===== src/rtl/pipeline_stage_buffer.sv =====
// Elastic inter-stage buffer: DEPTH-entry circular store with valid/ready handshake
// and synchronous flush. Ready is taken from registered occupancy only.
module pipeline_stage_buffer #(
  parameter int DATA_WIDTH = 64,
  parameter int DEPTH      = 2,
  localparam int COUNT_WIDTH = $clog2(DEPTH + 1)
) (
  input  logic                   clock,
  input  logic                   reset,
  input  logic                   flush,
  input  logic                   in_valid,
  output logic                   in_ready,
  input  logic [DATA_WIDTH-1:0]  in_data,
  output logic                   out_valid,
  input  logic                   out_ready,
  output logic [DATA_WIDTH-1:0]  out_data,
  output logic [COUNT_WIDTH-1:0] occupancy
);

  localparam int PTR_W = (DEPTH > 1) ? $clog2(DEPTH) : 1;
  localparam logic [PTR_W-1:0]       LAST_IDX = PTR_W'(DEPTH - 1);
  localparam logic [COUNT_WIDTH-1:0] FULL_CNT = COUNT_WIDTH'(DEPTH);

  logic [DATA_WIDTH-1:0]  mem_q [DEPTH];
  logic [DATA_WIDTH-1:0]  mem_d [DEPTH];
  logic [PTR_W-1:0]       head_q, head_d;
  logic [PTR_W-1:0]       tail_q, tail_d;
  logic [COUNT_WIDTH-1:0] count_q, count_d;
  logic                   push, pop;

  assign in_ready  = (count_q != FULL_CNT);
  assign out_valid = (count_q != '0);
  assign out_data  = mem_q[head_q];
  assign occupancy = count_q;

  assign push = in_valid & in_ready & ~flush;
  assign pop  = out_valid & out_ready & ~flush;

  always_comb begin
    mem_d   = mem_q;
    head_d  = head_q;
    tail_d  = tail_q;
    count_d = count_q;
    if (flush) begin
      // Storage is left intact; zero count masks it through out_valid.
      head_d  = '0;
      tail_d  = '0;
      count_d = '0;
    end else begin
      if (push) begin
        mem_d[tail_q] = in_data;
        tail_d = (tail_q == LAST_IDX) ? '0 : tail_q + PTR_W'(1);
      end
      if (pop) begin
        head_d = (head_q == LAST_IDX) ? '0 : head_q + PTR_W'(1);
      end
      case ({push, pop})
        2'b10:   count_d = count_q + COUNT_WIDTH'(1);
        2'b01:   count_d = count_q - COUNT_WIDTH'(1);
        default: count_d = count_q;
      endcase
    end
  end

  always_ff @(posedge clock or posedge reset) begin
    if (reset) begin
      head_q  <= '0;
      tail_q  <= '0;
      count_q <= '0;
      for (int i = 0; i < DEPTH; i++) begin
        mem_q[i] <= '0;
      end
    end else begin
      head_q  <= head_d;
      tail_q  <= tail_d;
      count_q <= count_d;
      mem_q   <= mem_d;
    end
  end

endmodule


===== config.mk =====
export PLATFORM = asap7
export DESIGN_NAME = pipeline_stage_buffer
export DESIGN_NICKNAME = d
export VERILOG_FILES = /design/src/rtl/pipeline_stage_buffer.sv
export SDC_FILE = /design/constraint.sdc
export NUM_CORES = 1
export LEC_CHECK = 0
export BUFFER_PORTS_ARGS = -buffer_cell BUFx2_ASAP7_75t_R
export CAP_MARGIN = 0
export CORE_UTILIZATION = 35
export CORNER = BC
export CTS_CLUSTER_DIAMETER = 50
export DETAILED_ROUTE_END_ITERATION = 7
export SYNTH_ARGS = -nofsm -noshare
export SYNTH_HDL_FRONTEND = slang
export SYNTH_SLANG_ARGS = --single-unit

===== constraint.sdc =====
# times in ps, capacitances in fF
create_clock -name clock -period 270 [get_ports clock]
set_clock_uncertainty 15 [all_clocks]
set_input_delay 13.5 -clock clock [delete_from_list [all_inputs] [get_ports clock]]
set_output_delay 13.5 -clock clock [all_outputs]
set_load 1 [all_outputs]

===== asap7_excerpts/config.mk =====
# Some lines of asap7/config.mk
# A value set with ?= is a default, which the design's own settings replace.
export DONT_USE_CELLS          = *x1p*_ASAP7* *xp*_ASAP7*
export DONT_USE_CELLS          += SDF* ICG*
export MIN_ROUTING_LAYER       ?= M2
export MIN_CLK_ROUTING_LAYER   ?= M4
export MAX_ROUTING_LAYER       ?= M7

===== asap7_excerpts/tech.lef =====
# Some lines of asap7/lef/asap7_tech_1x_201209.lef
LAYER M2
  TYPE ROUTING ;
  DIRECTION HORIZONTAL ;
  WIDTH 0.018 ;
  PITCH 0.045 0.036 ;
END M2
LAYER M3
  TYPE ROUTING ;
  DIRECTION VERTICAL ;
  PITCH 0.036 ;
  WIDTH 0.018 ;
END M3
LAYER M4
  TYPE ROUTING ;
  DIRECTION HORIZONTAL ;
  PITCH 0.048 ;
  WIDTH 0.024 ;
END M4
LAYER M5
  TYPE ROUTING ;
  DIRECTION VERTICAL ;
  PITCH 0.048 ;
  WIDTH 0.024 ;
END M5
LAYER M6
  TYPE ROUTING ;
  DIRECTION HORIZONTAL ;
  PITCH 0.064 ;
  WIDTH 0.032 ;
END M6
LAYER M7
  TYPE ROUTING ;
  DIRECTION VERTICAL ;
  PITCH 0.064 ;
  WIDTH 0.032 ;
  TYPE ROUTING ;
  DIRECTION VERTICAL ;
END M7
# Some lines of asap7/lef/asap7sc7p5t_28_R_1x_220121a.lef
SITE asap7sc7p5t
  CLASS CORE ;
  SIZE 0.054 BY 0.270 ;
END asap7sc7p5t

===== asap7_excerpts/setRC.tcl =====
# Some lines of asap7/setRC.tcl
# Resistance in kohm and capacitance in fF, per um of wire. Final timing uses extracted values instead.
set_layer_rc -layer M2 -resistance 4.62311E-02 -capacitance 1.84542E-01
set_layer_rc -layer M3 -resistance 3.63251E-02 -capacitance 1.53955E-01
set_layer_rc -layer M4 -resistance 2.03083E-02 -capacitance 1.89434E-01
set_layer_rc -layer M5 -resistance 1.93005E-02 -capacitance 1.71593E-01
set_layer_rc -layer M6 -resistance 1.18619E-02 -capacitance 1.76146E-01
set_layer_rc -layer M7 -resistance 1.25311E-02 -capacitance 1.47030E-01
set_wire_rc -signal -resistance 3.23151E-02 -capacitance 1.73323E-01
set_wire_rc -clock -resistance 5.13971E-02 -capacitance 1.44549E-01

===== asap7_excerpts/cells.lib =====
/* An excerpt, not the whole library; the values are those that the flow read. Cells: for some kinds
   of gate, the type with the most total area after synthesis of the first run. It also covers part
   of the worst setup path after synthesis of the first run. Some of that path's arcs have their
   delay table, with only the index points near the path's slews and loads. Where several tables fit
   an arc's edges, the slowest sets its delay; tables that set no delay on this path are left out.
   Units and nominal conditions, the same in each file, are given once. Everything else is left out.
   */
/* asap7/lib/NLDM/asap7sc7p5t_AO_RVT_FF_nldm_211120.lib.gz */
library (asap7sc7p5t_AO_RVT_FF_nldm_211120) {
  delay_model : table_lookup;
  capacitive_load_unit (1,ff);
  leakage_power_unit : "1pW";
  time_unit : "1ps";
  voltage_unit : "1V";
  nom_temperature : 0;
  nom_voltage : 0.77;
  operating_conditions (PVT_0P77V_0C) {
    process : 1;
    temperature : 0;
    voltage : 0.77;
  }
  lu_table_template (delay_template_7x7_x1) {
    variable_1 : input_net_transition;
    variable_2 : total_output_net_capacitance;
  }
  cell (AO21x1_ASAP7_75t_R) {
    area : 0.08748;
    leakage_power () {
      value : 82.0151;
    }
    pin (Y) {
      direction : output;
      function : "(A1 * A2) + (B)";
      timing () {
        related_pin : "A2";
        timing_sense : positive_unate;
        timing_type : combinational;
        cell_rise (delay_template_7x7_x1) {
          index_1 ("5, 10");
          index_2 ("0.72, 1.44");
          values ( \
            "12.3905, 14.6609", \
            "13.773, 16.0403" \
          );
        }
      }
    }
    pin (A1) {
      direction : input;
      capacitance : 0.620008;
    }
    pin (A2) {
      direction : input;
      capacitance : 0.634173;
    }
    pin (B) {
      direction : input;
      capacitance : 0.634463;
    }
  }
}
/* asap7/lib/NLDM/asap7sc7p5t_INVBUF_RVT_FF_nldm_220122.lib.gz */
library (asap7sc7p5t_INVBUF_RVT_FF_nldm_211120) {
  lu_table_template (delay_template_7x7_x1) {
    variable_1 : input_net_transition;
    variable_2 : total_output_net_capacitance;
  }
  cell (BUFx6f_ASAP7_75t_R) {
    area : 0.1458;
    pin (Y) {
      direction : output;
      function : "A";
      timing () {
        related_pin : "A";
        timing_sense : positive_unate;
        timing_type : combinational;
        cell_rise (delay_template_7x7_x1) {
          index_1 ("10, 20, 40, 80");
          index_2 ("2.88, 5.76, 11.52, 23.04");
          values ( \
            "12.7552, 14.4453, 17.3573, 22.7503", \
            "15.2904, 17.0001, 19.9247, 25.3504", \
            "18.7636, 20.5212, 23.5191, 28.9429", \
            "23.2679, 25.1298, 28.2278, 33.6601" \
          );
        }
      }
    }
    pin (A) {
      direction : input;
      capacitance : 1.33316;
    }
  }
  cell (INVx5_ASAP7_75t_R) {
    area : 0.10206;
    pin (Y) {
      direction : output;
      function : "!A";
      timing () {
        related_pin : "A";
        timing_sense : negative_unate;
        timing_type : combinational;
        cell_rise (delay_template_7x7_x1) {
          index_1 ("40, 80, 160");
          index_2 ("2.88, 5.76");
          values ( \
            "10.2751, 13.7184", \
            "13.8298, 18.3732", \
            "19.0546, 25.2255" \
          );
        }
      }
    }
    pin (A) {
      direction : input;
      capacitance : 3.22842;
    }
  }
}
/* asap7/lib/NLDM/asap7sc7p5t_OA_RVT_FF_nldm_211120.lib.gz */
library (asap7sc7p5t_OA_RVT_FF_nldm_211120) {
  lu_table_template (delay_template_7x7_x1) {
    variable_1 : input_net_transition;
    variable_2 : total_output_net_capacitance;
  }
  cell (OA21x2_ASAP7_75t_R) {
    area : 0.10206;
    leakage_power () {
      value : 118.393;
    }
    pin (Y) {
      direction : output;
      function : "(A1 * B) + (A2 * B)";
      timing () {
        related_pin : "B";
        timing_sense : positive_unate;
        timing_type : combinational;
        when : "(A1 * !A2)";
        cell_rise (delay_template_7x7_x1) {
          index_1 ("5, 10");
          index_2 ("1.44, 2.88");
          values ( \
            "16.2206, 18.7715", \
            "17.1387, 19.688" \
          );
        }
      }
    }
    pin (A1) {
      direction : input;
      capacitance : 0.618357;
    }
    pin (A2) {
      direction : input;
      capacitance : 0.64849;
    }
    pin (B) {
      direction : input;
      capacitance : 0.636321;
    }
  }
}
/* asap7/lib/NLDM/asap7sc7p5t_SEQ_RVT_FF_nldm_220123.lib */
library (asap7sc7p5t_SEQ_RVT_FF_nldm_220123) {
  lu_table_template (delay_template_7x7) {
    variable_1 : input_net_transition;
    variable_2 : total_output_net_capacitance;
  }
  cell (DFFASRHQNx1_ASAP7_75t_R) {
    area : 0.37908;
    leakage_power () {
      value : 190.671;
    }
    pin (QN) {
      direction : output;
      function : "IQN";
      timing () {
        related_pin : "CLK";
        timing_sense : non_unate;
        timing_type : rising_edge;
        cell_fall (delay_template_7x7) {
          index_1 ("5, 10");
          index_2 ("2.88, 5.76, 11.52");
          values ( \
            "46.7566, 56.3899, 71.9257", \
            "48.2945, 57.9249, 73.4601" \
          );
        }
      }
    }
    pin (CLK) {
      direction : input;
      capacitance : 0.503152;
    }
    pin (D) {
      direction : input;
      capacitance : 0.623429;
    }
    pin (RESETN) {
      direction : input;
      capacitance : 0.802909;
    }
    pin (SETN) {
      direction : input;
      capacitance : 1.16446;
    }
    ff (IQN,IQNN) {
      clear : "!SETN";
      clocked_on : "CLK";
      next_state : "!D";
      preset : "!RESETN";
    }
  }
}

Word-level counts from Yosys, hierarchy flattened
Index checks and enable logic that the tools add are counted.
- bits in registers: 132
- output and inout bits: 68
- logic and storage cells: 42
- multiplexer cells: 14
- magnitude comparators: 3
- reduce and logical (&&, ||, !) cells: 6
- bitwise logic cells: 7
- $add $sub $neg: 4
- eq/ne operators: 3
- operators by type and width (cell ; count):
    $mux 64 ; 4
    $bwmux 128 ; 1
    $demux 64 s1 ; 1
    $mux 1 ; 6
    $reduce_bool 2->1 ; 3
    $and 1x1->1 ; 4
    $ge 2x2->1 const B ; 2
    $not 1->2 ; 2
    $pmux 2 s2 ; 1
    $reduce_bool 3->1 ; 1
    $add 1x1->1 const B ; 2
    $add 2x1->2 const B ; 1
    $eq 2x1->1 const B ; 1
    $eq 2x2->1 const B ; 1
    $lt 2x1->1 const B ; 1
    $mux 2 ; 1
    $ne 2x2->1 const B ; 1
    $reduce_and 2->1 ; 1
    $sub 2x1->2 const B ; 1
    $logic_and 1x1->1 ; 1
    $not 1->1 ; 1

Logic depth before layout (Yosys ltp)
Gate-level depths: netlist of the first run.
- word-level depth: 6
- depth in mapped cells: 6
- depth with buffers taken out: 4

Worst setup path before layout of the first run
OpenSTA, ideal clock, no wires.
- path type: reg-to-reg
- start: register count_q[0] (netlist: occupancy[0])
- end: register mem_q[49] in the netlist's numbering
- setup time: 14.7 ps
- arrival: 167.2 ps
- slack: 73.1 ps
- cell stages (with the launch flop): 7
- period minus slack after synthesis: 196.9 ps
- path buffers: 2
- cells stage by stage: DFFASRHQNx1 INVx5 OA211x2 BUFx6f BUFx6f AO21x1 OA21x2
- word-level cells in the longest chain between the ends: 4
- ends and longest elaborated chain (element ; line ; RTL):
    from (decl) ; 28 ; logic [COUNT_WIDTH-1:0] count_q, count_d;
    from (signal assigned) ; 76 ; count_q <= count_d;
    $ne 2x2->1 ; 31 ; assign in_ready = (count_q != FULL_CNT);
    $and 1x1->1 (2 in a row) ; 36 ; assign push = in_valid & in_ready & ~flush;
    $reduce_and 2->1 (no source line) ; -- ;
    to (signal assigned) ; 77 ; mem_q <= mem_d;
    to (decl) ; 24 ; logic [DATA_WIDTH-1:0] mem_q [DEPTH];
Every way passes these cells.
A chain may end at the register's enable or synchronous reset.

Worst setup path in the final report of the first run
- start: register head_q
- end: output out_data[37]
- word-level cells in the longest chain between the ends: 4
- ends and longest elaborated chain (element ; line ; RTL):
    from (decl) ; 26 ; logic [PTR_W-1:0] head_q, head_d;
    from (signal assigned) ; 67 ; head_q <= '0;
    from (signal assigned) ; 74 ; head_q <= head_d;
    $not 1->2 (not written as such) ; 33 ; assign out_data = mem_q[head_q];
    $mux 64 (not written as such) (3 in a row) ; 33 ;
    to (decl) ; 16 ; output logic [DATA_WIDTH-1:0] out_data,
Every way passes these cells. The select of a mux whose other input is x is not followed.

The excerpt's cells in the synthesized netlist of the first run
- cells by type (cell type ; count ; area of all instances (um^2)):
    DFFASRHQNx1 ; 132 ; 50.039
    OA21x2 ; 195 ; 19.902
    AO21x1 ; 129 ; 11.285
    BUFx6f ; 15 ; 2.187
    INVx5 ; 1 ; 0.102
    types not in the excerpt (13) ; 256 ; 16.461
    total ; 728 ; 99.975

Slew, load and delay along the worst setup path after synthesis of the first run
OpenSTA, ideal clock, no wires.
- path type: reg-to-reg
- clock arrival at the launching flip-flop: 0.0 ps
- arc by arc (cell type ; pins ; transitions ; slew at the input (ps) ; fanout ; load (fF) ; cell delay (ps) ; arrival at the output (ps)):
    DFFASRHQNx1 ; CLK -> QN ; rise -> fall ; 0.0 ; 6 ; 7.28 ; 59.0 ; 59.0
    INVx5 ; A -> Y ; fall -> rise ; 47.4 ; 4 ; 2.55 ; 10.5 ; 69.5
    OA211x2 ; A2 -> Y ; rise -> rise ; 12.6 ; 4 ; 7.10 ; 30.4 ; 99.9
    BUFx6f ; A -> Y ; rise -> rise ; 27.0 ; 10 ; 13.33 ; 22.0 ; 121.9
    BUFx6f ; A -> Y ; rise -> rise ; 17.2 ; 10 ; 6.34 ; 16.6 ; 138.5
    AO21x1 ; A2 -> Y ; rise -> rise ; 9.9 ; 1 ; 0.64 ; 13.5 ; 152.0
    OA21x2 ; B -> Y ; rise -> rise ; 7.5 ; 1 ; 0.62 ; 15.2 ; 167.2
- arrival: 167.2 ps
- data required time: 240.3 ps
- slack: 73.1 ps

==> results of run 1 <==
-- stage by stage --
step	total power, mW	setup TNS [ps]	area (sq um)	hold slack, ps
after floorplan	1.91	0	106	-5.81
after global placement	2.09	0	116	7.77
after detailed placement	2.10	0	116	8.03
after CTS	2.97	0	138	-50.5
after global routing	3.14	0	150	-0.0944
final	3.04	-236	150	1.76
-- cell families after synthesis --
group | synth area share [%]
AOI/OAI and AO/OA | 31.8
buffers and inverters | 11.3
DFF | 50.1
and+or+nand+nor | 6.68
xor gates and xnor gates | 0.160
other | 0.0438
-- metal layers --
layer,share of wire [%],track usage [%]
M7,0,0
M4,8.4,2.47
M5,4.0,2.75
M2,35,17.0
M6,0,0
M3,53,16.6
-- worst max path at each step --
stage / slack, ps / end / start / cells after the start
floorplan: 73 / mem_q[49] / occupancy[0] / 6
global placement: 47 / mem_q[124] / occupancy[0] / 5
detailed placement: 46 / mem_q[125] / occupancy[0] / 5
CTS: 11 / out_data[33] / head_q / 4
global route: 2 / out_data[33] / head_q / 4
finish: -20 / out_data[37] / head_q / 4
-- repair_timing --
item,in CTS,in global routing
hold buffers,223,173
setup endpoints to repair,0,23
gates resized for setup,0,3
hold endpoints to repair,177,109
-- state kept, by name, indices dropped and copies added, names as in the netlist --
name       flops
head_q         1
mem_q        128
tail_q         1
occupancy      2
-- power groups by stage --
stage | Combinational, mW | Clock (mW) | Sequential [mW]
floorplan | 0.826 | 0 | 1.08
global placement | 1.00 | 0 | 1.09
detailed placement | 1.01 | 0 | 1.09
CTS | 1.13 | 0.764 | 1.07
global route | 1.27 | 0.786 | 1.08
finish | 1.21 | 0.752 | 1.07
-- layout make-up --
cell class                      count  area (sq um)
Inverter                          135          6.01
Fill cell                        1428           132
Tie cell                          132          5.77
Multi-Input combinational cell    405          38.7
Timing Repair Buffer              547          41.3
Tap cell                          124          3.62
Clock inverter                     11         0.904
Clock buffer                       21          4.02
Sequential cell                   132          50.0
-- cells in the final DEF, fill, tap and decap left out, drive strengths merged --
master / synthesis / final
OA211: 3 / 3
NAND2: 70 / 70
AOI21: 2 / 2
TIEHI: 1 / 132
DFFASRHQN: 132 / 132
XNOR2: 1 / 1
OA21: 195 / 195
NOR2: 1 / 1
AND3: 1 / 1
BUF: 55 / 568
AND2: 1 / 1
INV: 135 / 146
AO21: 129 / 129
OR3: 2 / 2
-- worst max-delay path: stages, from the launching register on --
cell and delay, ps:
DFFASRHQNx1 49, BUFx10 28, NAND2x1 33, OA21x2 19, BUFx2 14
==> results.tsv, run 1 <==
metric	value	unit
clk sink count	132	
Antenna Cells	0	
crit path time final	290	ps
# Max-Cap Violations	0	
switching share of power	29.2	%
Hold Path Class	input pin to flip-flop	
Layout Utilization	53.3	%
total vias in the final route	8763	
VDD IR max	6.49	mV
flops & latches, synth	132	
Seq/Total Area, Yosys	50.1	%
TritonCTS buffer count	17	
vias in the first global route	7804	
Post-Syn Instances	728	
Post-synth ARST share	100	%
number of setup violations in the final report	22	
Setup WS post-layout	-19.6	ps
layout cell share with drive strength beyond 1	56.8	%
Die W	18.9	microns
Critical Path End Type	output port	
fmax	3450	MHz
Reg-to-Reg Start	occupancy[0]	
Clock Latency Late Sink	63	ps
global-route wire length before repair	3670	microns
top post-synthesis cells by count	OA21x2, INVx1, DFFASRHQNx1, AO21x1, NAND2x1	
largest cells by area after synthesis	DFFASRHQNx1, OA21x2, AO21x1, NAND2x1, INVx1	
DIE AREA	357	sq um
cell taking the most area after synthesis	DFFASRHQNx1	
CTS tree	done	
clock buffer depth	2	
final hold vios	0	
unrepaired setup endpoints after global routing	false	
clock share of power	24.7	%
H-tree depth	4	
Tightest Pin Transition	181	ps
grt ovf	0	
Initial Utilization	35.4	%
worst hold path depth	7	
WL M4	208	microns
GRT Resource Usage Total	7.93	%
count leader, synth	OA21x2	
Int Power	2.15	mW
Synth top area share	50.1	%
total wire length	2470	microns
status	finished, violations left	
hold path start	out_ready	
Final #Nets	1439	
R2R depth	6	
relative slew slack	43.3	%
largest net degree at the start of global routing	127	
failing checks	negative setup slack	
clock root cell	BUFx4	
core area	282	sq um
Critical Path Source Type	flip-flop	
M3 wire length	1300	microns
Post-Place Setup Slack	45.8	ps
Leak	74.7	nW
Crit Path Category	flip-flop to output port	
GPL Wtd Cong	0.526	
Setup Fix Bufs, Post-CTS	0	
Syn-to-layout area delta	50.4	%
Worst EP required	242	ps
dpl hpwl	1320	microns
CP max FO	80	
Reg clk slew, reported paths	13	ps
final period utilization	107	%
Wirelength per Cell	1.64	microns
Slew Viols, Final	0	
M2 wire length	863	microns
number of port buffers	136	
Synth warnings	1	
placed cells	1079	
Iteration-0 DRC Markers	172	
1st-pass router iterations	4	
Ports	137	
Vias/cell	5.81	
Finished Layout Cells	1507	
combinational share of power	39.9	%
Cell variety after synth	18	
reg2reg end	mem_q[28]	
Crit path arrival time	261	ps
DRC errors left	0	
Hold Path End	occupancy[0]	
Syn Area/Cell	0.137	sq um
die height	18.9	microns
mapped cell area	100	sq um
P_sw	0.887	mW
ys flop type	DFFASRHQNx1	
Cell Rows	62	
pwr/cell area	20200	mW/mm^2
sequential power share	35.3	%
reg-to-reg slack, setup	10	ps
post-route ant nets	0	
(Power assumes the default switching activity.)
==> run 2: changes to the inputs <==
CORE_UTILIZATION = 61   (was 35)
PLACE_DENSITY = 0.87   (was not set)
clock period = 380 ps   (was 270 ps; I/O delays follow)
==> run 2 against run 1 <==
The run now ends clean. Utilization up 36 points. Combinational power down 28%. First-iteration DRC count up 22%. Critical path type is now flip-flop to flip-flop. Via count up 4.1%. Sequential share of layout area up 1.4 points.
==> results.tsv, run 2 (same netlist as run 1, synthesis figures left out) <==
metric	value	unit
status	complete, no violations	
Crit-path slowest cell	DFFASRHQNx1	
slowest cell delay on critical path	64	ps
relative slew slack	47.7	%
Slew Viols, Final	0	
Vias/cell	6.46	
Wirelength per Cell	1.92	microns
Hold Slack	0.850	ps
H-tree depth	4	
most common cell after layout, fill and taps aside	BUFx2	
Die W	14.8	microns
final setup TNS	0	ps
CTS tree	done	
TritonCTS buffer count	17	
Iteration-0 DRC Markers	209	
grt ovf	0	
M2 wire length	739	microns
clk sink count	132	
DIE AREA	219	sq um
cell family with most CP delay	compound AO/OA/AOI/OAI gates	
total wire length	2710	microns
layout cell share with drive strength beyond 1	54.5	%
Syn-to-layout area delta	44.4	%
unrepaired setup endpoints after global routing	false	
Critical Path End Type	flip-flop	
vias in the first global route	7828	
Critical Path Source Type	flip-flop	
largest net degree at the start of global routing	127	
Final #Nets	1373	
Biggest register	mem_q	
Worst Path Buf+Inv	3	
Worst EP required	411	ps
die height	14.8	microns
Setup Fix Bufs, Post-CTS	0	
max reg flops	128	
GRT Resource Usage Total	13.6	%
# Max-Cap Violations	0	
Crit path arrival time	312	ps
most frequent cells in the layout	BUFx2, OA21x2, INVx1, DFFASRHQNx1, TIEHIx1	
Reg clk slew, reported paths	12	ps
Finished Layout Cells	1411	
clock root cell	BUFx4	
Layout Utilization	89.2	%
post-route cell area	144	sq um
final period utilization	73.9	%
number of setup violations in the final report	0	
Hold Path Class	input pin to async pin	
Antenna Cells	0	
total vias in the final route	9120	
VDD IR max	5.03	mV
pwr/cell area	15600	mW/mm^2
placed cells	1043	
final hold vios	0	
global-route wire length before repair	3750	microns
crit path time final	281	ps
WL M4	345	microns
GPL Wtd Cong	0.561	
clock buffer depth	2	
worst path cell trace	INVx5 -> OA211x2 -> BUFx6f -> AO21x1 -> OA21x2 -> BUFx2	
1st-pass router iterations	4	
Tightest Pin Transition	167	ps
Crit Path Category	flip-flop to flip-flop	
Leak	71.0	nW
post-cts sizing count	0	
Cell Rows	47	
core area	162	sq um
Ports	137	
dpl hpwl	1220	microns
Clock Latency Late Sink	61	ps
CP max FO	126	
fmax	3560	MHz
Placement Cell Area	114	sq um
DRC errors left	0	
post-route ant nets	0	
M3 wire length	1510	microns
number of port buffers	136	
Initial Utilization	61.8	%
## run 2: cell count changes in the layout (fill, tap and decap cells not counted), sizes merged
cell / previous run / this run
BUF: 568 / 509
INV: 146 / 139
## run 2: timing repair
action | CTS | global route
hold buffers | 218 | 118
endpoints found under the hold margin | 201 | 111
endpoints found under the setup margin | 0 | 0
## run 2: metrics by stage
step	power, mW	setup slack, ps
4_1_cts	2.17	121
3_3_place_gp	1.47	139
3_5_place_dp	1.48	137
2_1_floorplan	1.36	100
5_1_grt	2.31	99.3
6_report	2.25	99.2
## run 2: worst paths after layout
kind / slack (ps) / cells after the start / start / end
worst max-delay path: 99 / 6 / occupancy[0] / mem_q[89]
worst min-delay path: 0.8 / 5 / reset / mem_q[47]
worst max register to register: 99 / 6 / occupancy[0] / mem_q[89]
worst min register to register: 42 / 3 / mem_q[57] / mem_q[57]
max in group asynchronous: 257 / 6 / reset / mem_q[93]
min in group clock: 6 / 6 / in_data[9] / mem_q[9]
## run 2: worst reg2reg max path, stage by stage, from the launching register on
cell and delay, ps:
DFFASRHQNx1 64, INVx5 12, OA211x2 31, BUFx6f 45
AO21x1 69, OA21x2 16, BUFx2 13
## run 2: final cells by class
class	instances	area [sq um]
timing repair buffer	481	35.5
tie	132	5.77
inverter	135	6.01
clock inverter	4	0.335
tap	94	2.74
fill	517	17.4
clock buffer	28	5.34
multi-input combinational	405	38.6
sequential	132	50.0
## run 2: power breakdown
group | total (mW) | internal [mW] | leakage, nW | switching (mW)
combinational | 0.877 | 0.514 | 49.7 | 0.363
sequential | 0.770 | 0.696 | 16.1 | 0.0743
clock | 0.605 | 0.392 | 5.26 | 0.213
## run 2: metal layers
metal	share of wire (%)	GRT usage [%]	vias to the layer above
M1	-	-	3359
M2	27	28.8	4769
M3	56	29.8	864
M4	13	3.36	128
M5	4.4	4.04	0
M6	0	0	0
M7	0	0	-
